This design was run with modified .lib files in place of the original ASAP7 PDK's. Gate delays, capacitances and power were changed (see the excerpt below), so these are not the results of the original ASAP7. The PDK's .lef, .gds and wire RC files are unchanged.

$ cat src/rtl/key_beep_pattern.sv
// Key-triggered buzzer pattern: BEEP_NUM tone bursts of ON_CYC cycles separated by OFF_CYC gaps.
// The tone is a square wave of half-period TONE_HALF that restarts high at the start of every burst.
module key_beep_pattern #(
  parameter logic [19:0] TONE_HALF = 20'd4,
  parameter logic [19:0] ON_CYC    = 20'd16,
  parameter logic [19:0] OFF_CYC   = 20'd8,
  parameter logic [3:0]  BEEP_NUM  = 4'd3
) (
  input  logic       sys_clk,
  input  logic       sys_rst,
  input  logic       key_flag,
  output logic       beep,
  output logic       busy,
  output logic       done,
  output logic [3:0] beep_idx,
  output logic [1:0] state_dbg
);

  typedef enum logic [1:0] {
    IDLE = 2'd0,
    ON   = 2'd1,
    OFF  = 2'd2
  } state_t;

  state_t      state, state_nx;
  logic [19:0] dur_cnt, dur_nx;
  logic [19:0] ph_cnt, ph_nx;
  logic        beep_nx, busy_nx, done_nx;
  logic [3:0]  idx_nx;

  assign state_dbg = state;

  always_ff @(posedge sys_clk) begin
    if (sys_rst) begin
      state    <= IDLE;
      dur_cnt  <= 20'd0;
      ph_cnt   <= 20'd0;
      beep     <= 1'b0;
      busy     <= 1'b0;
      done     <= 1'b0;
      beep_idx <= 4'd0;
    end else begin
      state    <= state_nx;
      dur_cnt  <= dur_nx;
      ph_cnt   <= ph_nx;
      beep     <= beep_nx;
      busy     <= busy_nx;
      done     <= done_nx;
      beep_idx <= idx_nx;
    end
  end

  always_comb begin
    state_nx = state;
    dur_nx   = dur_cnt;
    ph_nx    = ph_cnt;
    beep_nx  = beep;
    busy_nx  = busy;
    done_nx  = 1'b0;
    idx_nx   = beep_idx;
    case (state)
      IDLE: begin
        beep_nx = 1'b0;
        busy_nx = 1'b0;
        if (key_flag) begin
          state_nx = ON;
          busy_nx  = 1'b1;
          beep_nx  = 1'b1;
          dur_nx   = 20'd0;
          ph_nx    = 20'd0;
          idx_nx   = 4'd0;
        end
      end
      ON: begin
        dur_nx = dur_cnt + 20'd1;
        if (ph_cnt == TONE_HALF - 20'd1) begin
          ph_nx   = 20'd0;
          beep_nx = ~beep;
        end else begin
          ph_nx = ph_cnt + 20'd1;
        end
        // End of burst wins over a tone toggle landing on the same edge.
        if (dur_cnt == ON_CYC - 20'd1) begin
          beep_nx = 1'b0;
          dur_nx  = 20'd0;
          if (beep_idx == BEEP_NUM - 4'd1) begin
            state_nx = IDLE;
            busy_nx  = 1'b0;
            done_nx  = 1'b1;
            idx_nx   = 4'd0;
            ph_nx    = 20'd0;
          end else begin
            state_nx = OFF;
          end
        end
      end
      OFF: begin
        beep_nx = 1'b0;
        if (dur_cnt == OFF_CYC - 20'd1) begin
          state_nx = ON;
          dur_nx   = 20'd0;
          ph_nx    = 20'd0;
          beep_nx  = 1'b1;
          idx_nx   = beep_idx + 4'd1;
        end else begin
          dur_nx = dur_cnt + 20'd1;
        end
      end
      default: begin
        state_nx = IDLE;
        beep_nx  = 1'b0;
        busy_nx  = 1'b0;
      end
    endcase
  end

endmodule
$ cat config.mk
export PLATFORM = asap7
export DESIGN_NAME = key_beep_pattern
export DESIGN_NICKNAME = d
export VERILOG_FILES = /design/src/rtl/key_beep_pattern.sv
export SDC_FILE = /design/constraint.sdc
export NUM_CORES = 1
export LEC_CHECK = 0
export ABC_AREA = 1
export BC_NLDM_LIB_FILES = /design/modified/asap7sc7p5t_AO_RVT_FF_nldm_211120.lib /design/modified/asap7sc7p5t_INVBUF_RVT_FF_nldm_220122.lib /design/modified/asap7sc7p5t_OA_RVT_FF_nldm_211120.lib /design/modified/asap7sc7p5t_SIMPLE_RVT_FF_nldm_211120.lib /design/modified/asap7sc7p5t_SEQ_RVT_FF_nldm_220123.lib
export BUFFER_PORTS_ARGS = -buffer_cell BUFx3_ASAP7_75t_R
export CAP_MARGIN = 20
export CORE_UTILIZATION = 30
export CORNER = BC
export CTS_CLUSTER_SIZE = 12
export DETAILED_ROUTE_END_ITERATION = 7
export PLACE_DENSITY = 0.49
export SLEW_MARGIN = 20
export SYNTH_ARGS = -nofsm -noshare
export SYNTH_HDL_FRONTEND = slang
export SYNTH_SLANG_ARGS = --single-unit
$ cat constraint.sdc
# times in ps, capacitances in fF
create_clock -name sys_clk -period 193 [get_ports sys_clk]
set_clock_uncertainty 5 [all_clocks]
set_input_delay 38.6 -clock sys_clk [delete_from_list [all_inputs] [get_ports sys_clk]]
set_output_delay 38.6 -clock sys_clk [all_outputs]
set_load 5 [all_outputs]
$ cat asap7_excerpts/config.mk
# Some lines of asap7/config.mk
# The design's config.mk overrides what is set with ?=.
export DONT_USE_CELLS          = *x1p*_ASAP7* *xp*_ASAP7*
export DONT_USE_CELLS          += SDF* ICG*
export IO_PLACER_H             ?= M4
export IO_PLACER_V             ?= M5
export MIN_ROUTING_LAYER       ?= M2
export MIN_CLK_ROUTING_LAYER   ?= M4
export MAX_ROUTING_LAYER       ?= M7
$ cat asap7_excerpts/tech.lef
# Some lines of asap7/lef/asap7_tech_1x_201209.lef
LAYER M2
  TYPE ROUTING ;
  DIRECTION HORIZONTAL ;
  WIDTH 0.018 ;
  PITCH 0.045 0.036 ;
END M2
LAYER M3
  TYPE ROUTING ;
  DIRECTION VERTICAL ;
  PITCH 0.036 ;
  WIDTH 0.018 ;
END M3
LAYER M4
  TYPE ROUTING ;
  DIRECTION HORIZONTAL ;
  PITCH 0.048 ;
  WIDTH 0.024 ;
END M4
LAYER M5
  TYPE ROUTING ;
  DIRECTION VERTICAL ;
  PITCH 0.048 ;
  WIDTH 0.024 ;
END M5
LAYER M6
  TYPE ROUTING ;
  DIRECTION HORIZONTAL ;
  PITCH 0.064 ;
  WIDTH 0.032 ;
END M6
LAYER M7
  TYPE ROUTING ;
  DIRECTION VERTICAL ;
  PITCH 0.064 ;
  WIDTH 0.032 ;
  TYPE ROUTING ;
  DIRECTION VERTICAL ;
END M7
# Some lines of asap7/lef/asap7sc7p5t_28_R_1x_220121a.lef
SITE asap7sc7p5t
  CLASS CORE ;
  SIZE 0.054 BY 0.270 ;
END asap7sc7p5t
$ cat asap7_excerpts/setRC.tcl
# Some lines of asap7/setRC.tcl
# Resistance in kohm and capacitance in fF, per um of wire. Final timing uses extracted values instead.
set_layer_rc -layer M2 -resistance 4.62311E-02 -capacitance 1.84542E-01
set_layer_rc -layer M3 -resistance 3.63251E-02 -capacitance 1.53955E-01
set_layer_rc -layer M4 -resistance 2.03083E-02 -capacitance 1.89434E-01
set_layer_rc -layer M5 -resistance 1.93005E-02 -capacitance 1.71593E-01
set_layer_rc -layer M6 -resistance 1.18619E-02 -capacitance 1.76146E-01
set_layer_rc -layer M7 -resistance 1.25311E-02 -capacitance 1.47030E-01
set_wire_rc -signal -resistance 3.23151E-02 -capacitance 1.73323E-01
set_wire_rc -clock -resistance 5.13971E-02 -capacitance 1.44549E-01
$ cat asap7_excerpts/modified/cells.lib
/* modified .lib (not the original values) */
/* Excerpt of the modified library that the flow read. It holds, for a selection of cell families,
   the type with the most instances after synthesis of the first run. Some cells of the worst setup
   path after layout of the first run are included. Delay tables are given for some arcs of that
   path, cut to the rows and columns near its slews and loads. Further tables are examples, with
   their first few index points only. Units and nominal conditions, the same in each file, are given
   once. Everything else is left out. */
/* /design/modified/asap7sc7p5t_AO_RVT_FF_nldm_211120.lib (modified) */
library (asap7sc7p5t_AO_RVT_FF_nldm_211120) {
  delay_model : table_lookup;
  capacitive_load_unit (1,ff);
  leakage_power_unit : "1pW";
  time_unit : "1ps";
  voltage_unit : "1V";
  nom_voltage : 0.77;
  lu_table_template (delay_template_7x7_x1) {
    variable_1 : input_net_transition;
    variable_2 : total_output_net_capacitance;
  }
  cell (AOI21x1_ASAP7_75t_R) {
    area : 0.11664;
    leakage_power () {
      value : 77.5609;
    }
    pin (Y) {
      direction : output;
      function : "(!A1 * !B) + (!A2 * !B)";
      max_capacitance : 23.04;
      timing () {
        related_pin : "A1";
        timing_sense : negative_unate;
        timing_type : combinational;
        cell_rise (delay_template_7x7_x1) {
          index_1 ("5, 10");
          index_2 ("0.36, 0.72");
          values ( \
            "6.26655, 7.35459", \
            "7.25377, 8.46334" \
          );
        }
      }
    }
    pin (A1) {
      direction : input;
      capacitance : 0.905047;
    }
    pin (A2) {
      direction : input;
      capacitance : 0.795532;
    }
    pin (B) {
      direction : input;
      capacitance : 0.906383;
    }
  }
}
/* /design/modified/asap7sc7p5t_INVBUF_RVT_FF_nldm_220122.lib (modified) */
library (asap7sc7p5t_INVBUF_RVT_FF_nldm_211120) {
  lu_table_template (delay_template_7x7_x1) {
    variable_1 : input_net_transition;
    variable_2 : total_output_net_capacitance;
  }
  cell (BUFx2_ASAP7_75t_R) {
    area : 0.0729;
    leakage_power () {
      value : 106.984;
    }
    pin (Y) {
      direction : output;
      function : "A";
      max_capacitance : 92.16;
      timing () {
        related_pin : "A";
        timing_sense : positive_unate;
        timing_type : combinational;
        cell_rise (delay_template_7x7_x1) {
          index_1 ("5, 10, 20");
          index_2 ("1.44, 2.88, 5.76");
          values ( \
            "8.34145, 9.84477, 12.5105", \
            "9.34375, 10.8432, 13.5106", \
            "11.12, 12.6101, 15.2707" \
          );
        }
      }
    }
    pin (A) {
      direction : input;
      capacitance : 0.421241;
    }
  }
  cell (INVx1_ASAP7_75t_R) {
    area : 0.04374;
    leakage_power () {
      value : 42.0749;
    }
    pin (Y) {
      direction : output;
      function : "!A";
      max_capacitance : 46.08;
      timing () {
        related_pin : "A";
        timing_sense : negative_unate;
        timing_type : combinational;
        cell_fall (delay_template_7x7_x1) {
          index_1 ("5, 10, 20, 40, 80");
          index_2 ("0.72, 1.44, 2.88, 5.76");
          values ( \
            "2.67533, 3.63591, 5.54573, 9.34754", \
            "3.36895, 4.52392, 6.48073, 10.2455", \
            "4.2416, 5.79131, 8.18457, 12.112", \
            "5.33008, 7.41952, 10.6558, 15.5324", \
            "6.61548, 9.41925, 13.692, 20.3073" \
          );
        }
      }
    }
    pin (A) {
      direction : input;
      capacitance : 0.55381;
    }
  }
}
/* /design/modified/asap7sc7p5t_OA_RVT_FF_nldm_211120.lib (modified) */
library (asap7sc7p5t_OA_RVT_FF_nldm_211120) {
  lu_table_template (delay_template_7x7_x1) {
    variable_1 : input_net_transition;
    variable_2 : total_output_net_capacitance;
  }
  power_lut_template (power_template_7x7_x1) {
    variable_1 : input_transition_time;
    variable_2 : total_output_net_capacitance;
  }
  cell (OAI21x1_ASAP7_75t_R) {
    area : 0.11664;
    leakage_power () {
      value : 68.6809;
    }
    pin (Y) {
      direction : output;
      function : "(!A1 * !A2) + (!B)";
      max_capacitance : 46.08;
      timing () {
        related_pin : "A2";
        timing_sense : negative_unate;
        timing_type : combinational;
        cell_rise (delay_template_7x7_x1) {
          index_1 ("5, 10");
          index_2 ("0.72, 1.44, 2.88");
          values ( \
            "6.17422, 7.69532, 10.6872", \
            "7.12552, 8.66822, 11.6734" \
          );
        }
      }
      internal_power () {
        related_pin : "B";
        when : "(!A1 * A2)";
        rise_power (power_template_7x7_x1) {
          index_1 ("5, 10");
          index_2 ("0.72, 1.44");
          values ( \
            "0.587314, 0.59867", \
            "0.573708, 0.580561" \
          );
        }
      }
    }
    pin (A1) {
      direction : input;
      capacitance : 0.867447;
    }
    pin (A2) {
      direction : input;
      capacitance : 0.755244;
    }
    pin (B) {
      direction : input;
      capacitance : 0.965223;
    }
  }
}
/* /design/modified/asap7sc7p5t_SIMPLE_RVT_FF_nldm_211120.lib (modified) */
library (asap7sc7p5t_SIMPLE_RVT_FF_nldm_250407) {
  lu_table_template (delay_template_7x7) {
    variable_1 : input_net_transition;
    variable_2 : total_output_net_capacitance;
  }
  power_lut_template (power_template_7x7) {
    variable_1 : input_transition_time;
    variable_2 : total_output_net_capacitance;
  }
  cell (AND3x1_ASAP7_75t_R) {
    area : 0.08748;
    cell_leakage_power : 42.5583;
    leakage_power () {
      value : 42.5583;
    }
    pin (Y) {
      direction : output;
      function : "(A * B * C)";
      max_capacitance : 46.08;
      timing () {
        related_pin : "A";
        timing_sense : positive_unate;
        timing_type : combinational;
        cell_rise (delay_template_7x7) {
          index_1 ("5, 10, 20");
          index_2 ("0.72, 1.44");
          values ( \
            "11.8655, 13.7939", \
            "12.8114, 14.7291", \
            "14.6865, 16.6143" \
          );
        }
      }
    }
    pin (A) {
      direction : input;
      capacitance : 0.444259;
    }
    pin (B) {
      direction : input;
      capacitance : 0.416464;
    }
    pin (C) {
      direction : input;
      capacitance : 0.438884;
    }
  }
  cell (NAND2x1_ASAP7_75t_R) {
    area : 0.08748;
    cell_leakage_power : 48.195;
    leakage_power () {
      value : 48.195;
    }
    pin (Y) {
      direction : output;
      function : "(!A) + (!B)";
      max_capacitance : 46.08;
      timing () {
        related_pin : "B";
        timing_sense : negative_unate;
        timing_type : combinational;
        cell_rise (delay_template_7x7) {
          index_1 ("20, 40");
          index_2 ("2.88, 5.76, 11.52");
          values ( \
            "14.3298, 20.7653, 33.4486", \
            "18.9231, 26.4658, 39.2199" \
          );
        }
      }
    }
    pin (A) {
      direction : input;
      capacitance : 1.08977;
    }
    pin (B) {
      direction : input;
      capacitance : 1.09136;
    }
  }
  cell (NOR2x1_ASAP7_75t_R) {
    area : 0.08748;
    cell_leakage_power : 50.0015;
    leakage_power () {
      value : 50.0015;
    }
    pin (Y) {
      direction : output;
      function : "(!A * !B)";
      max_capacitance : 46.08;
      timing () {
        related_pin : "B";
        timing_sense : negative_unate;
        timing_type : combinational;
        cell_fall (delay_template_7x7) {
          index_1 ("5, 10");
          index_2 ("0.72, 1.44");
          values ( \
            "5.13049, 6.7533", \
            "6.31343, 8.07436" \
          );
        }
      }
    }
    pin (A) {
      direction : input;
      capacitance : 0.904235;
    }
    pin (B) {
      direction : input;
      capacitance : 0.916478;
    }
  }
  cell (OR2x2_ASAP7_75t_R) {
    area : 0.08748;
    pin (Y) {
      direction : output;
      function : "(A) + (B)";
      max_capacitance : 92.16;
      timing () {
        related_pin : "B";
        timing_sense : positive_unate;
        timing_type : combinational;
        cell_rise (delay_template_7x7) {
          index_1 ("20, 40");
          index_2 ("2.88, 5.76, 11.52");
          values ( \
            "12.0973, 14.5859, 19.2589", \
            "14.4536, 16.9823, 21.6985" \
          );
        }
      }
    }
    pin (A) {
      direction : input;
      capacitance : 0.533931;
    }
    pin (B) {
      direction : input;
      capacitance : 0.531999;
    }
  }
  cell (OR4x1_ASAP7_75t_R) {
    area : 0.10206;
    cell_leakage_power : 63.5098;
    leakage_power () {
      value : 63.5098;
    }
    pin (Y) {
      direction : output;
      function : "(A) + (B) + (C) + (D)";
      max_capacitance : 46.08;
      internal_power () {
        related_pin : "D";
        rise_power (power_template_7x7) {
          index_1 ("5, 10");
          index_2 ("0.72, 1.44, 2.88");
          values ( \
            "0.424712, 0.43854, 0.451166", \
            "0.421033, 0.43509, 0.446712" \
          );
        }
      }
    }
    pin (A) {
      direction : input;
      capacitance : 0.610945;
    }
    pin (B) {
      direction : input;
      capacitance : 0.57069;
    }
    pin (C) {
      direction : input;
      capacitance : 0.569471;
    }
    pin (D) {
      direction : input;
      capacitance : 0.586312;
    }
  }
  cell (XOR2x2_ASAP7_75t_R) {
    area : 0.16038;
    cell_leakage_power : 182.955;
    leakage_power () {
      value : 182.955;
    }
    pin (Y) {
      direction : output;
      function : "(A * !B) + (!A * B)";
      max_capacitance : 92.16;
      timing () {
        related_pin : "A";
        timing_sense : non_unate;
        timing_type : combinational;
        cell_rise (delay_template_7x7) {
          index_1 ("5, 10");
          index_2 ("1.44, 2.88");
          values ( \
            "13.8478, 15.3976", \
            "14.7275, 16.2798" \
          );
        }
      }
    }
    pin (A) {
      direction : input;
      capacitance : 0.965951;
    }
    pin (B) {
      direction : input;
      capacitance : 1.04929;
    }
  }
}
/* /design/modified/asap7sc7p5t_SEQ_RVT_FF_nldm_220123.lib (modified) */
library (asap7sc7p5t_SEQ_RVT_FF_nldm_220123) {
  lu_table_template (delay_template_7x7) {
    variable_1 : input_net_transition;
    variable_2 : total_output_net_capacitance;
  }
  power_lut_template (passive_power_template_7x1) {
    variable_1 : input_transition_time;
  }
  cell (DFFHQNx1_ASAP7_75t_R) {
    area : 0.2916;
    leakage_power () {
      value : 111.517;
    }
    pin (QN) {
      direction : output;
      function : "IQN";
      max_capacitance : 46.08;
      timing () {
        related_pin : "CLK";
        timing_sense : non_unate;
        timing_type : rising_edge;
        cell_rise (delay_template_7x7) {
          index_1 ("10, 20");
          index_2 ("2.88, 5.76");
          values ( \
            "40.9871, 49.4846", \
            "43.4038, 51.8836" \
          );
        }
      }
    }
    pin (CLK) {
      direction : input;
      capacitance : 0.454149;
      internal_power () {
        when : "(!D * !QN)";
        fall_power (passive_power_template_7x1) {
          index_1 ("5, 10, 20");
          values ( \
            "0.788333, 0.78197, 0.776306" \
          );
        }
      }
    }
    pin (D) {
      direction : input;
      capacitance : 0.540574;
    }
    ff (IQN,IQNN) {
      clocked_on : "CLK";
      next_state : "!D";
    }
  }
}
# results with the modified .lib
=== Word-level counts from Yosys, hierarchy flattened ===
Cells that the tools add are included.

* Register bits after elaboration: 49
* Bits of input ports: 3
* Output and inout port bits: 9
* Logic and storage cells: 61

* Add/subtract/negate cells: 3
* Equal/unequal tests: 11
* Multiplexer cells: 28
* Bitwise operators: 4
* Reductions and logical operators: 8

{| class="wikitable"
|+ Operators with widths
! cell !! number
|-
| $mux 20 || 7
|-
| $pmux 20 s3 || 2
|-
| $add 20x1->20 const B || 2
|-
| $eq 20x2->1 const B || 1
|-
| $eq 20x3->1 const B || 1
|-
| $eq 20x4->1 const B || 1
|-
| $mux 4 || 4
|-
| $pmux 4 s3 || 1
|-
| $reduce_and 3->1 || 3
|-
| $mux 2 || 4
|-
| $ne 2x2->1 const B || 4
|-
| $mux 1 || 7
|-
| $pmux 1 s3 || 2
|-
| $pmux 2 s3 || 1
|-
| $reduce_and 5->1 || 1
|-
| $add 4x1->4 const B || 1
|-
| $eq 4x2->1 const B || 1
|-
| $not 1->1 || 4
|-
| $ne 3x3->1 const B || 1
|-
| $reduce_bool 3->1 || 1
|-
| $reduce_or 3->1 || 1
|-
| $eq 2x1->1 const B || 1
|-
| $eq 2x2->1 const B || 1
|-
| $logic_not 2->1 || 1
|-
| $reduce_and 2->1 || 1
|}

=== Depth between registers and ports, before layout ===
Gate-level depths: netlist of the first run.

* Depth after elaboration: 5
* Mapped depth: 10
* Gate-level depth less buffers: 10

=== Worst setup path before layout of the first run ===
Ideal clock, no wire load.

* Path kind: flip-flop to flip-flop
* Start point: reg state[1] (netlist: state_dbg[1])
* End point: reg dur_cnt[7]
* Library setup time: 13.6 ps
* Data arrival time: 140.0 ps
* Data required time: 174.4 ps
* Setup slack: 34.4 ps
* Stages on the path, launching flop included: 10
* Buffers on the path: 2
* Clock period less this slack: 158.6 ps
* Cell sequence: DFFHQNx1 NOR2x1 AO21x1 BUFx6f INVx3 NAND2x2 OAI21x1 INVx3 AND3x1 BUFx3

* Cells in the longest elaborated chain, start to end: 3
* Elaborated cells between the ends (all ways): 7
* Classes of those cells: eq/ne (3); mux (1); reduce/logical (3)

{| class="wikitable"
|+ Ends and longest elaborated chain
! item !! line !! text
|-
| start, declared || 25 || <nowiki>state_t state, state_nx;</nowiki>
|-
| start signal, assigned || 43 || <nowiki>state <= state_nx;</nowiki>
|-
| $eq 2x2->1 (tied with other cells) || 61 || <nowiki>case (state)</nowiki>
|-
| $reduce_bool 3->1 (no line) / $ne 2x2->1 (equally long branches) || - ||
|-
| $reduce_and 2->1 (no line) || - ||
|-
| end signal, assigned || 44 || <nowiki>dur_cnt <= dur_nx;</nowiki>
|-
| end, declared || 26 || <nowiki>logic [19:0] dur_cnt, dur_nx;</nowiki>
|}

Several ways; a longest one is shown, not always the timed one.
A chain may end at the register's enable or synchronous reset.

=== Worst setup path in the final report of the first run ===
* Start point: reg ph_cnt[0]
* End point: reg ph_cnt[13]

* Cells in the longest elaborated chain, start to end: 5
* Elaborated cells between the ends (all ways): 6
* Classes of those cells: add/sub (1); eq/ne (1); mux (4)

{| class="wikitable"
|+ Ends and longest elaborated chain
! item !! line !! text
|-
| start, declared || 27 || <nowiki>logic [19:0] ph_cnt, ph_nx;</nowiki>
|-
| start signal, assigned || 45 || <nowiki>ph_cnt <= ph_nx;</nowiki>
|-
| $add 20x1->20 / $eq 20x2->1 (equally long branches) || 80, 76 ||
|-
| $mux 20 * || 76 || <nowiki>if (ph_cnt == TONE_HALF - 20'd1) begin</nowiki>
|-
| $mux 20 || 86 || <nowiki>if (beep_idx == BEEP_NUM - 4'd1) begin</nowiki>
|-
| $mux 20 * || 83 || <nowiki>if (dur_cnt == ON_CYC - 20'd1) begin</nowiki>
|-
| $pmux 20 s3 * || 61 ||
|}

Mark *: on every way between the ends. The rest lies on a longest branch, timed or not.

=== Use of the excerpt's cells after synthesis of the first run ===
{| class="wikitable"
|+ Instances and area
! cell !! number !! total area (sq um)
|-
| INVx1 || 81 || 3.543
|-
| DFFHQNx1 || 49 || 14.288
|-
| OAI21x1 || 47 || 5.482
|-
| NAND2x1 || 43 || 3.762
|-
| NOR2x1 || 41 || 3.587
|-
| OR4x1 || 38 || 3.878
|-
| AND3x1 || 28 || 2.449
|-
| XOR2x2 || 21 || 3.368
|-
| BUFx2 || 14 || 1.021
|-
| OR2x2 || 11 || 0.962
|-
| AOI21x1 || 5 || 0.583
|-
| other types (16) || 72 || 7.305
|-
| all cells || 450 || 50.228
|}

=== Worst setup path after layout of the first run, arc by arc ===
With extracted wires. A load is pins plus wire; the timer also models wire resistance, so a delay can differ from the table's value at that load.

* Path kind: flip-flop to flip-flop
* Launch clock arrival: 26.6 ps

{| class="wikitable"
|+ Arcs
! cell !! arc !! transitions !! input wire delay (ps) !! input slew (ps) !! output load (fF) !! arc delay (ps) !! arrival at the output (ps)
|-
| DFFHQNx1 || CLK -> QN || rise -> rise || 0.0 || 11.6 || 3.78 || 43.9 || 70.6
|-
| NOR2x1 || A -> Y || rise -> fall || 0.2 || 29.4 || 3.44 || 18.3 || 89.1
|-
| NAND2x1 || B -> Y || fall -> rise || 0.3 || 22.8 || 4.28 || 17.8 || 107.2
|-
| INVx1 || A -> Y || rise -> fall || 0.8 || 26.9 || 1.61 || 6.6 || 114.6
|-
| NAND2x1 || A -> Y || fall -> rise || 0.1 || 8.3 || 3.85 || 14.2 || 129.0
|-
| OR2x2 || B -> Y || rise -> rise || 0.4 || 23.6 || 2.95 || 12.5 || 141.8
|-
| NOR2x1 || B -> Y || rise -> fall || 0.2 || 7.6 || 1.10 || 6.6 || 148.7
|-
| XOR2x2 || A -> Y || fall -> rise || 0.1 || 9.9 || 1.04 || 14.3 || 163.0
|-
| NOR2x1 || A -> Y || rise -> fall || 0.1 || 4.7 || 0.89 || 6.5 || 169.6
|-
| OAI21x1 || A2 -> Y || fall -> rise || 0.1 || 8.5 || 0.66 || 6.7 || 176.4
|-
| INVx1 || A -> Y || rise -> fall || 0.1 || 10.8 || 0.58 || 3.2 || 179.6
|}

* Data arrival time: 179.7 ps
* Data required time: 210.6 ps
* Setup slack: 30.9 ps

# results with the modified .lib
==> run_results.csv, run 1 <==
group,metric,value,unit
outcome,status,"finished, final reports clean",
timing,worst_pin_slew,56.46,ps
routing,vias,3384,
setup_path,cpMostUsedCell,"NOR2x1",
clocking,cts_setup_buffers,0,
clocking,cts_tree,"built",
cells_and_area,finalNonFillerCells,548,
routing,ant_nets,0,
setup_path,crit_slowest_cell,"DFFHQNx1",
routing,wl_m2,418,µm
grt,grt.total_usage,5.135,%
power,ir_worst_vdd,5.867,mV
place,place_area,52.68,µm²
clocking,cts_max_path_buffers,2,
logic_synthesis,syn_area,50.23,µm²
place,gp_congestion,0.5360,
clocking,htree_levels,2,
routing,drt_iter0_markers,18,
routing,wl,910,µm
cells_and_area,fin_nets,457,
logic_synthesis,yosysWarnings,1,
timing,hold_viol,0,
timing,min_period,162.1,ps
logic_synthesis,yosys.area.top_type,"DFFHQNx1",
cells_and_area,layout-drive-gt1-share,22.03,%
clocking,clock_latency,28,ps
logic_synthesis,ys_seq_elements,49,
grt,grt_max_degree,33,
timing,fin_crit_sh,84.00,%
timing,slew_violations,0,
setup_path,worstPathRequired,211,ps
floorplanning,placementRows,47,
timing,tns,0,ps
routing,vias_per_cell,6.175,
routing,dr_wl_m3,440,µm
setup_path,max_stage_delay,44,ps
setup_path,startpoint_type,"register",
grt,gr-total-overflow,0,
clocking,clock-sinks,49,
routing,detail_route.wl_per_cell,1.661,µm
worst_hold_path,hp-class,"primary input to register",
timing,maxClockFrequency,6169,MHz
place,dp_hpwl,696.6,µm
logic_synthesis,yosysSeqAreaShare,28.45,%
cells_and_area,fin_util,32.62,%
clocking,cts_hold_buffers,0,
cells_and_area,final_common_cell,"INVx1",
logic_synthesis,synth_top_area_share,28.45,%
clocking,clk_pin_slew,15,ps
clocking,cts_inserted_buffers,5,
floorplanning,die_y,14.94,µm
clocking,post_cts_resized,0,
clocking,cts-root-buf,"BUFx4",
power,power_per_cell_area,24220,mW/mm²
logic_synthesis,syn_inst,450,
floorplanning,core,163.8,µm²
routing,m4RoutedLength,39,µm
cells_and_area,areaGrowthSynthToFinish,6.357,%
grt,grt_pass1_wl,1.507,mm
floorplanning,initial_core_util,30.67,%
setup_path,end_kind,"register",
floorplanning,dieWidth,14.94,µm
floorplanning,die-area,223.2,µm²
cells_and_area,fin_area,53.42,µm²
timing,rsz0062_at_grt,"false",
routing,top_layer,"M5",
setup_path,ff2ff_path_depth,10,
timing,setup_viol_count_final,0,
place,placed_cells,541,
routing,remaining_drc_errors,0,
grt,grt_pass1_vias,3181,
cells_and_area,layout_common_cells,"81 x INVx1, 49 x DFFHQNx1, 47 x OAI21x1, 43 x NAND2x1, 41 x NOR2x1",
routing,dr.pass1.iters,4,
logic_synthesis,syn_nets,453,
power,leakagePower,31.37,nW
setup_path,path_cells,"NOR2x1, NAND2x1, INVx1, NAND2x1, OR2x2, NOR2x1, XOR2x2, NOR2x1, OAI21x1, INVx1",
setup_path,crit_fanout,5,
logic_synthesis,synth_top_cells_by_area,"DFFHQNx1 28%, OAI21x1 11%, OR4x1 7.7%",
setup_path,cp.arrival,180,ps
place,numPortBuffers,11,
worst_hold_path,holdPathStages,2,
cells_and_area,antenna_cells,0,
floorplanning,ios,12,
setup_path,crit_type,"register to register",
job,drv_cap,0,
logic_synthesis,postSynthAreaPerCell,0.1116,µm²
logic_synthesis,ys_types,27,
timing,max_slew_margin,82.35,%
[cells by family (layout without fill, tap and decap cells)]
logic type,after synthesis,count (layout),share of synthesized area (%)
xor gates and xnor gates,23,23,7.344
AOI/OAI and AO/OA,60,60,13.76
DFF,49,49,28.45
and+or+nand+nor,204,204,37.65
buffers and inverters,114,118,12.80
[path summary, 6_finish.rpt]
path              slack (ps)           to      start
setup / recovery          31   ph_cnt[13]  ph_cnt[0]
hold / removal             8  beep_idx[3]    sys_rst
setup reg to reg          31   ph_cnt[13]  ph_cnt[0]
hold reg to reg           31         busy       busy
[sequential cells by signal, summed over array words and instances, names as in the netlist]
register	cells
beep_idx	4
done	1
dur_cnt	20
ph_cnt	20
state_dbg	2
busy	1
beep	1
[worst max-delay path, delay by kind of cell, from the launching register on]
family | cells | cell delay (ps)
buf+inv | 2 | 10
simple gates | 6 | 76
xor+xnor | 1 | 14
compound gates | 1 | 7
flops | 1 | 44
[Yosys cell counts (all sizes together)]
| master | count |
|---|---|
| AND2 | 23 |
| AND3 | 28 |
| AND4 | 7 |
| AO21 | 3 |
| AO22 | 2 |
| AOI21 | 5 |
| BUF | 31 |
| DFFHQN | 49 |
| INV | 83 |
| NAND2 | 45 |
| NAND3 | 1 |
| NOR2 | 42 |
| NOR3 | 1 |
| OA21 | 2 |
| OA211 | 1 |
| OAI21 | 47 |
| OR2 | 11 |
| OR3 | 5 |
| OR4 | 38 |
| OR5 | 3 |
| XNOR2 | 2 |
| XOR2 | 21 |
[area by class of cell]
cell class                 count  area (µm²)
fill                         788       110.4
multi-input combinational    287       29.51
sequential                    49       14.29
inverter                      83       3.689
tap                           94       2.741
timing repair buffer          28       2.449
clock buffer                   6      0.6561
clock inverter                 1     0.08748
[per-stage QoR]
stage | hold slack, ps | setup WS [ps] | total power, W
floorplan | 29.04 | 34.35 | 0.0009893
global placement | 31.03 | 29.81 | 0.001085
detailed placement | 31.10 | 26.50 | 0.001085
CTS | 7.973 | 30.99 | 0.001306
global route | 6.156 | 23.34 | 0.001341
finish | 8.228 | 30.89 | 0.001294
[layer usage]
layer,track usage (%),vias up
M1,-,1439
M2,12.28,1843
M3,10.04,91
M4,1.439,11
M5,1.150,0
M6,0,0
M7,0,-
[power breakdown]
| part | total, W | internal (W) | switching (W) | leakage [nW] |
|---|---|---|---|---|
| Clock | 0.000226 | 0.000107 | 0.000119 | 0.713 |
| Sequential | 0.000524 | 0.000487 | 0.0000371 | 5.96 |
| Combinational | 0.000543 | 0.000224 | 0.000319 | 24.7 |
| Total | 0.00129 | 0.000819 | 0.000475 | 31.4 |
Power figures use the tool's default switching activity.
==> run 2: changes to the inputs <==
--- a/config.mk
+++ b/config.mk
@@ -13,7 +13,7 @@
 export CORNER = BC
 export CTS_CLUSTER_SIZE = 12
 export DETAILED_ROUTE_END_ITERATION = 7
-export PLACE_DENSITY = 0.49
+export PLACE_DENSITY = 0.5
 export SLEW_MARGIN = 20
 export SYNTH_ARGS = -nofsm -noshare
 export SYNTH_HDL_FRONTEND = slang
==> constraint.sdc (replaced) <==
# times in ps, capacitances in fF
create_clock -name sys_clk -period 135 [get_ports sys_clk]
set_clock_uncertainty 5 [all_clocks]
set_input_delay 27 -clock sys_clk [delete_from_list [all_inputs] [get_ports sys_clk]]
set_output_delay 27 -clock sys_clk [all_outputs]
set_load 5 [all_outputs]
# results with the modified .lib
==> run 2 against run 1 <==
  * The run now ends with setup timing unresolved
  * Global-route usage increased by 0.59 points
  * Sequential share of layout area decreased by 4.4 points
  * Final area increased by 20%
==> run_results.csv, run 2 (synthesis gave the netlist of run 1 again) <==
group,metric,value,unit
outcome,status,"complete, but fails checks",
outcome,violations,"setup timing",
clocking,htree_levels,2,
floorplanning,die_y,14.94,µm
cells_and_area,multi_input_area,31.11,µm²
setup_path,startpoint_type,"register",
setup_path,reg2reg_to,"ph_cnt[14]",
timing,max_slew_margin,89.39,%
timing,min_period,141.3,ps
setup_path,crit_fanout,3,
timing,hold_viol,0,
floorplanning,initial_core_util,30.67,%
setup_path,cp.arrival,158,ps
timing,slew_violations,0,
setup_path,path_cells,"INVx1, BUFx3, BUFx3, NAND2x1, NOR2x1, NAND2x1, OR2x2, BUFx3, OAI21x1, NAND2x1, NOR2x2, OAI21x1, INVx1",
routing,remaining_drc_errors,0,
routing,detail_route.wl_per_cell,1.548,µm
cells_and_area,areaGrowthSynthToFinish,27.32,%
setup_path,max_stage_delay,36,ps
routing,ant_nets,0,
routing,dr.pass1.iters,3,
worst_hold_path,worstHoldEndpoint,"beep_idx[3]",
cells_and_area,seq_area,14.29,µm²
setup_path,worstPathRequired,152,ps
worst_hold_path,hp-class,"primary input to register",
routing,m4RoutedLength,52,µm
clocking,cts-root-buf,"BUFx4",
place,dp_hpwl,751.1,µm
cells_and_area,final_common_cell,"BUFx3",
grt,grt_pass1_vias,3686,
place,numPortBuffers,11,
cells_and_area,biggestRegsByFlops,"dur_cnt (20), ph_cnt (20), beep_idx (4)",
floorplanning,die-area,223.2,µm²
floorplanning,ios,12,
clocking,clock_latency,28,ps
cells_and_area,layout_common_cells,"104 x BUFx3, 79 x INVx1, 49 x DFFHQNx1, 47 x OAI21x1, 39 x NAND2x1",
timing,setup_viol_count_final,43,
cells_and_area,fin_nets,550,
timing,worst_slack,-6.275,ps
floorplanning,placementRows,47,
floorplanning,dieWidth,14.94,µm
routing,wl,991,µm
setup_path,crit_slowest_cell,"DFFHQNx1",
routing,vias,3719,
clocking,cts_inserted_buffers,5,
setup_path,end_kind,"register",
routing,dr_wl_m3,503,µm
timing,worst_pin_slew,33.94,ps
setup_path,crit_type,"register to register",
clocking,clock-sinks,49,
power,leakagePower,47.71,nW
clocking,clk_pin_slew,13,ps
setup_path,reg2reg_slack,-6,ps
timing,maxClockFrequency,7078,MHz
floorplanning,core,163.8,µm²
timing,rsz0062_at_grt,"true",
power,p_total,0.002401,W
cells_and_area,fin_util,39.05,%
clocking,cts_max_path_buffers,2,
grt,grt_pass1_wl,1.668,mm
grt,grt.total_usage,5.724,%
worst_hold_path,holdPathStages,3,
routing,wl_m2,418,µm
timing,fin_crit_sh,104.6,%
cells_and_area,layout-drive-gt1-share,38.46,%
worst_hold_path,hp-start,"sys_rst",
power,ir_worst_vdd,9.922,mV
clocking,cts_tree,"built",
power,power_per_cell_area,37550,mW/mm²
routing,drt_iter0_markers,59,
setup_path,ff2ff_path_depth,13,
routing,vias_per_cell,5.811,
job,drv_cap,0,
cells_and_area,antenna_cells,0,
grt,grt_max_degree,17,
setup_path,reg2reg_from,"ph_cnt[3]",
cells_and_area,fillers,814,
place,gp_congestion,0.5306,
grt,gr-total-overflow,0,
run 2: power by group:
part	internal, W	switching, W	leakage, nW	total (W)
logic	0.000784	0.000609	41.2	0.00139
registers	0.000696	0.0000271	5.96	0.000724
clock network	0.000120	0.000165	0.531	0.000285
total	0.00160	0.000801	47.7	0.00240
run 2: metrics by stage:
| stage | cell area, µm² | instances | setup TNS (ps) | hold WS (ps) | worst slack, ps |
|---|---|---|---|---|---|
| 4_1_cts | 62.71 | 633 | -145.3 | 3.224 | -7.434 |
| 2_1_floorplan | 50.32 | 450 | -565.1 | 17.44 | -23.00 |
| 5_1_grt | 63.95 | 640 | -488.2 | 3.474 | -13.34 |
| 3_5_place_dp | 59.01 | 607 | -238.1 | 27.61 | -9.402 |
| 3_3_place_gp | 59.01 | 607 | -212.5 | 27.57 | -8.749 |
| 6_report | 63.95 | 640 | -178.4 | 3.998 | -6.275 |
run 2: repair_timing:
item	4_1_cts	5_1_grt
hold buffers	1	0
resized for setup	28	15
hold endpoints to repair	3	0
gates cloned	3	1
pin swaps	39	39
setup buffers	17	6
endpoints found under the setup margin	35	50
run 2: area by class of cell:
type                            count  area share [%]
Multi-Input combinational cell    287           48.65
Inverter                           83           5.860
Clock inverter                      1          0.1140
Sequential cell                    49           22.34
Clock buffer                        5          0.7980
Timing Repair Buffer              121           17.94
Tap cell                           94           4.286
run 2: worst max path at each step:
stage / startpoint / endpoint / slack (ps) / cells after the start
after floorplan: state_dbg[0] / dur_cnt[7] / -23 / 9
after global placement: dur_cnt[0] / dur_cnt[13] / -9 / 9
after detailed placement: dur_cnt[0] / dur_cnt[17] / -9 / 9
after CTS: ph_cnt[3] / ph_cnt[12] / -7 / 12
after global routing: dur_cnt[14] / ph_cnt[7] / -13 / 10
final: ph_cnt[3] / ph_cnt[14] / -6 / 13
run 2: per-layer routing:
layer  share of wire (%)  global-route usage, %  vias to the layer above
M1                     -                      -                     1624
M2                    42                  12.76                     1969
M3                    51                  12.00                      113
M4                   5.2                  1.474                       13
M5                   1.6                  1.351                        0
M6                     0                      0                        0
M7                     0                      0                        -
run 2: worst max-delay path: cells and delay by family (launching register included):
| kind | cells | cell delay [ps] |
|---|---|---|
| AND/OR/NAND/NOR | 6 | 51 |
| flip-flops | 1 | 36 |
| buffers and inverters | 5 | 31 |
| AO/OA/AOI/OAI | 2 | 12 |
==> run 3: changes to the inputs <==
--- a/config.mk
+++ b/config.mk
@@ -13,7 +13,9 @@
 export CORNER = BC
 export CTS_CLUSTER_SIZE = 12
 export DETAILED_ROUTE_END_ITERATION = 7
+export GPL_TIMING_DRIVEN = 0
 export PLACE_DENSITY = 0.5
+export REMOVE_ABC_BUFFERS = 1
 export SLEW_MARGIN = 20
 export SYNTH_ARGS = -nofsm -noshare
 export SYNTH_HDL_FRONTEND = slang
# results with the modified .lib
==> run 3 against run 2 <==
  * The flow still finishes with violations (setup timing)
  * Die area stayed put
  * Critical endpoint is now dur_cnt[3]
  * Total power is 8.5% lower
  * Critical path type unchanged
  * Register-to-register slack worse by 6 ps
  * First-iteration DRC count up 10%
  * Non-clock buffer count is 37 lower
  * Count of clock-buffer cells in the layout up 1
  * Routed wire length decreased by 0.20%
  * Final area decreased by 3.8%
==> run_results.csv, run 3 (synthesis gave the netlist of run 1 again) <==
group,metric,value,unit
routing,ant_nets,0,
timing,worst_slack,-12.08,ps
routing,remaining_drc_errors,0,
timing,maxClockFrequency,6799,MHz
floorplanning,die_y,14.94,µm
outcome,violations,"setup timing",
setup_path,reg2reg_from,"dur_cnt[8]",
routing,dr.pass1.iters,4,
timing,slew_violations,0,
cells_and_area,fin_nets,514,
clocking,cts_max_path_buffers,2,
timing,min_period,147.1,ps
setup_path,reg2reg_slack,-12,ps
timing,setup_viol_count_final,47,
cells_and_area,final_common_cell,"INVx1",
setup_path,worstSetupStartpoint,"dur_cnt[8]",
outcome,status,"complete, but fails checks",
timing,rsz0062_at_grt,"true",
grt,grt.total_usage,5.663,%
setup_path,reg2reg_to,"dur_cnt[3]",
clocking,clk_pin_slew,14,ps
setup_path,startpoint_type,"register",
place,gp_congestion,0.5445,
routing,wl,989,µm
clocking,cts-root-buf,"BUFx4",
cells_and_area,layout_common_cells,"79 x INVx1, 69 x BUFx3, 47 x OAI21x1, 38 x DFFHQNx1, 37 x OR4x1",
grt,grt_pass1_vias,3561,
place,dp_hpwl,655.5,µm
floorplanning,core,163.8,µm²
cells_and_area,biggestRegsByFlops,"dur_cnt (20), ph_cnt (20), beep_idx (4)",
cells_and_area,antenna_cells,0,
cells_and_area,layout-drive-gt1-share,37.89,%
floorplanning,placementRows,47,
power,leakagePower,44.87,nW
floorplanning,dieWidth,14.94,µm
setup_path,cp.arrival,163,ps
cells_and_area,areaGrowthSynthToFinish,22.44,%
clocking,clock-sinks,49,
routing,detail_route.wl_per_cell,1.632,µm
setup_path,ff2ff_path_depth,8,
place,place_area,51.19,µm²
floorplanning,die-area,223.2,µm²
timing,worst_pin_slew,133.5,ps
grt,gr-total-overflow,0,
floorplanning,initial_core_util,30.67,%
setup_path,crit_end,"dur_cnt[3]",
job,drv_cap,0,
setup_path,crit_type,"register to register",
grt,grt_pass1_wl,1.647,mm
cells_and_area,fin_util,37.55,%
setup_path,end_kind,"register",
routing,vias,3753,
place,numPortBuffers,11,
timing,hold_viol,0,
routing,vias_per_cell,6.193,
place,post-place-ws,-86.90,ps
setup_path,worstPathRequired,151,ps
clocking,clock_latency,28,ps
clocking,cts_inserted_buffers,5,
power,power_per_cell_area,35720,mW/mm²
worst_hold_path,hp-class,"primary input to register",
setup_path,crit_fanout,5,
clocking,htree_levels,2,
cells_and_area,fin_area,61.50,µm²
floorplanning,ios,12,
routing,drt_iter0_markers,65,
clocking,cts_tree,"built",
power,ir_worst_vdd,12.06,mV
grt,grt_max_degree,34,
timing,tns,-398.8,ps
timing,fin_crit_sh,109.0,%
timing,max_slew_margin,58.29,%
run 3: cell types whose count changed in the layout (fill, tap and decap cells not counted), moves of 2 or more:
cell,before,now
DFFHQNx2,0,11
NAND2x1,39,34
NAND2x2,6,12
BUFx3,104,69
AND2x2,13,10
DFFHQNx1,49,38
INVx3,2,4
BUFx6f,15,13
AND2x4,10,13
run 3: cell type report:
class | count | area, µm²
Tap cell | 94 | 2.741
Clock buffer | 6 | 0.6124
Timing Repair Buffer | 84 | 8.121
Fill cell | 794 | 102.3
Clock inverter | 2 | 0.1458
Multi-Input combinational cell | 288 | 31.71
Sequential cell | 49 | 14.45
Inverter | 83 | 3.718
run 3: where the power goes:
| part | switching (W) | total (W) | internal (W) | leakage, nW |
|---|---|---|---|---|
| combinational | 0.000567 | 0.00114 | 0.000571 | 37.9 |
| sequential | 0.0000444 | 0.000743 | 0.000698 | 6.33 |
| clock | 0.000170 | 0.000316 | 0.000146 | 0.688 |
run 3: metal layers:
| metal | track usage (%) | vias to the layer above | routed length [µm] |
|---|---|---|---|
| M1 | - | 1555 | - |
| M2 | 12.27 | 2058 | 421 |
| M3 | 11.83 | 115 | 498 |
| M4 | 1.492 | 21 | 46 |
| M5 | 1.771 | 2 | 23 |
| M6 | 0 | 2 | 0 |
| M7 | 0 | - | 1 |
run 3: timing repair:
item                       in CTS  in global routing
gates resized for setup        50                  7
setup endpoints to repair      48                 48
cloned                          1                  0
pin swaps                      37                 15
hold buffers                    1                  0
hold endpoints to repair        3                  0
setup buffers                  68                  4
run 3: per-stage QoR:
step                hold WS (ps)  total power, W  cells
floorplan                  17.44        0.001348    419
global placement           26.40        0.001503    524
detailed placement         26.67        0.001503    524
CTS                        1.533        0.002209    602
global route               1.914        0.002272    606
finish                     2.907        0.002197    606
run 3: critical path, cell delays in order (launching register included):
cell and delay [ps]:
DFFHQNx2 45, NAND2x2 11, NOR2x2 9, NAND3x1 9
OAI21x1 11, NAND2x2 12, OAI21x1 12, BUFx6f 15
NOR2x2 6
run 3: worst min-delay path by stage:
| stage | startpoint | end | slack [ps] | cells after the start |
|---|---|---|---|---|
| finish | key_flag | busy | 3 | 3 |
| floorplan | sys_rst | beep_idx[3] | 17 | 1 |
| global placement | sys_rst | dur_cnt[19] | 26 | 2 |
| global route | key_flag | busy | 2 | 3 |
| CTS | key_flag | busy | 2 | 3 |
| detailed placement | sys_rst | busy | 27 | 2 |
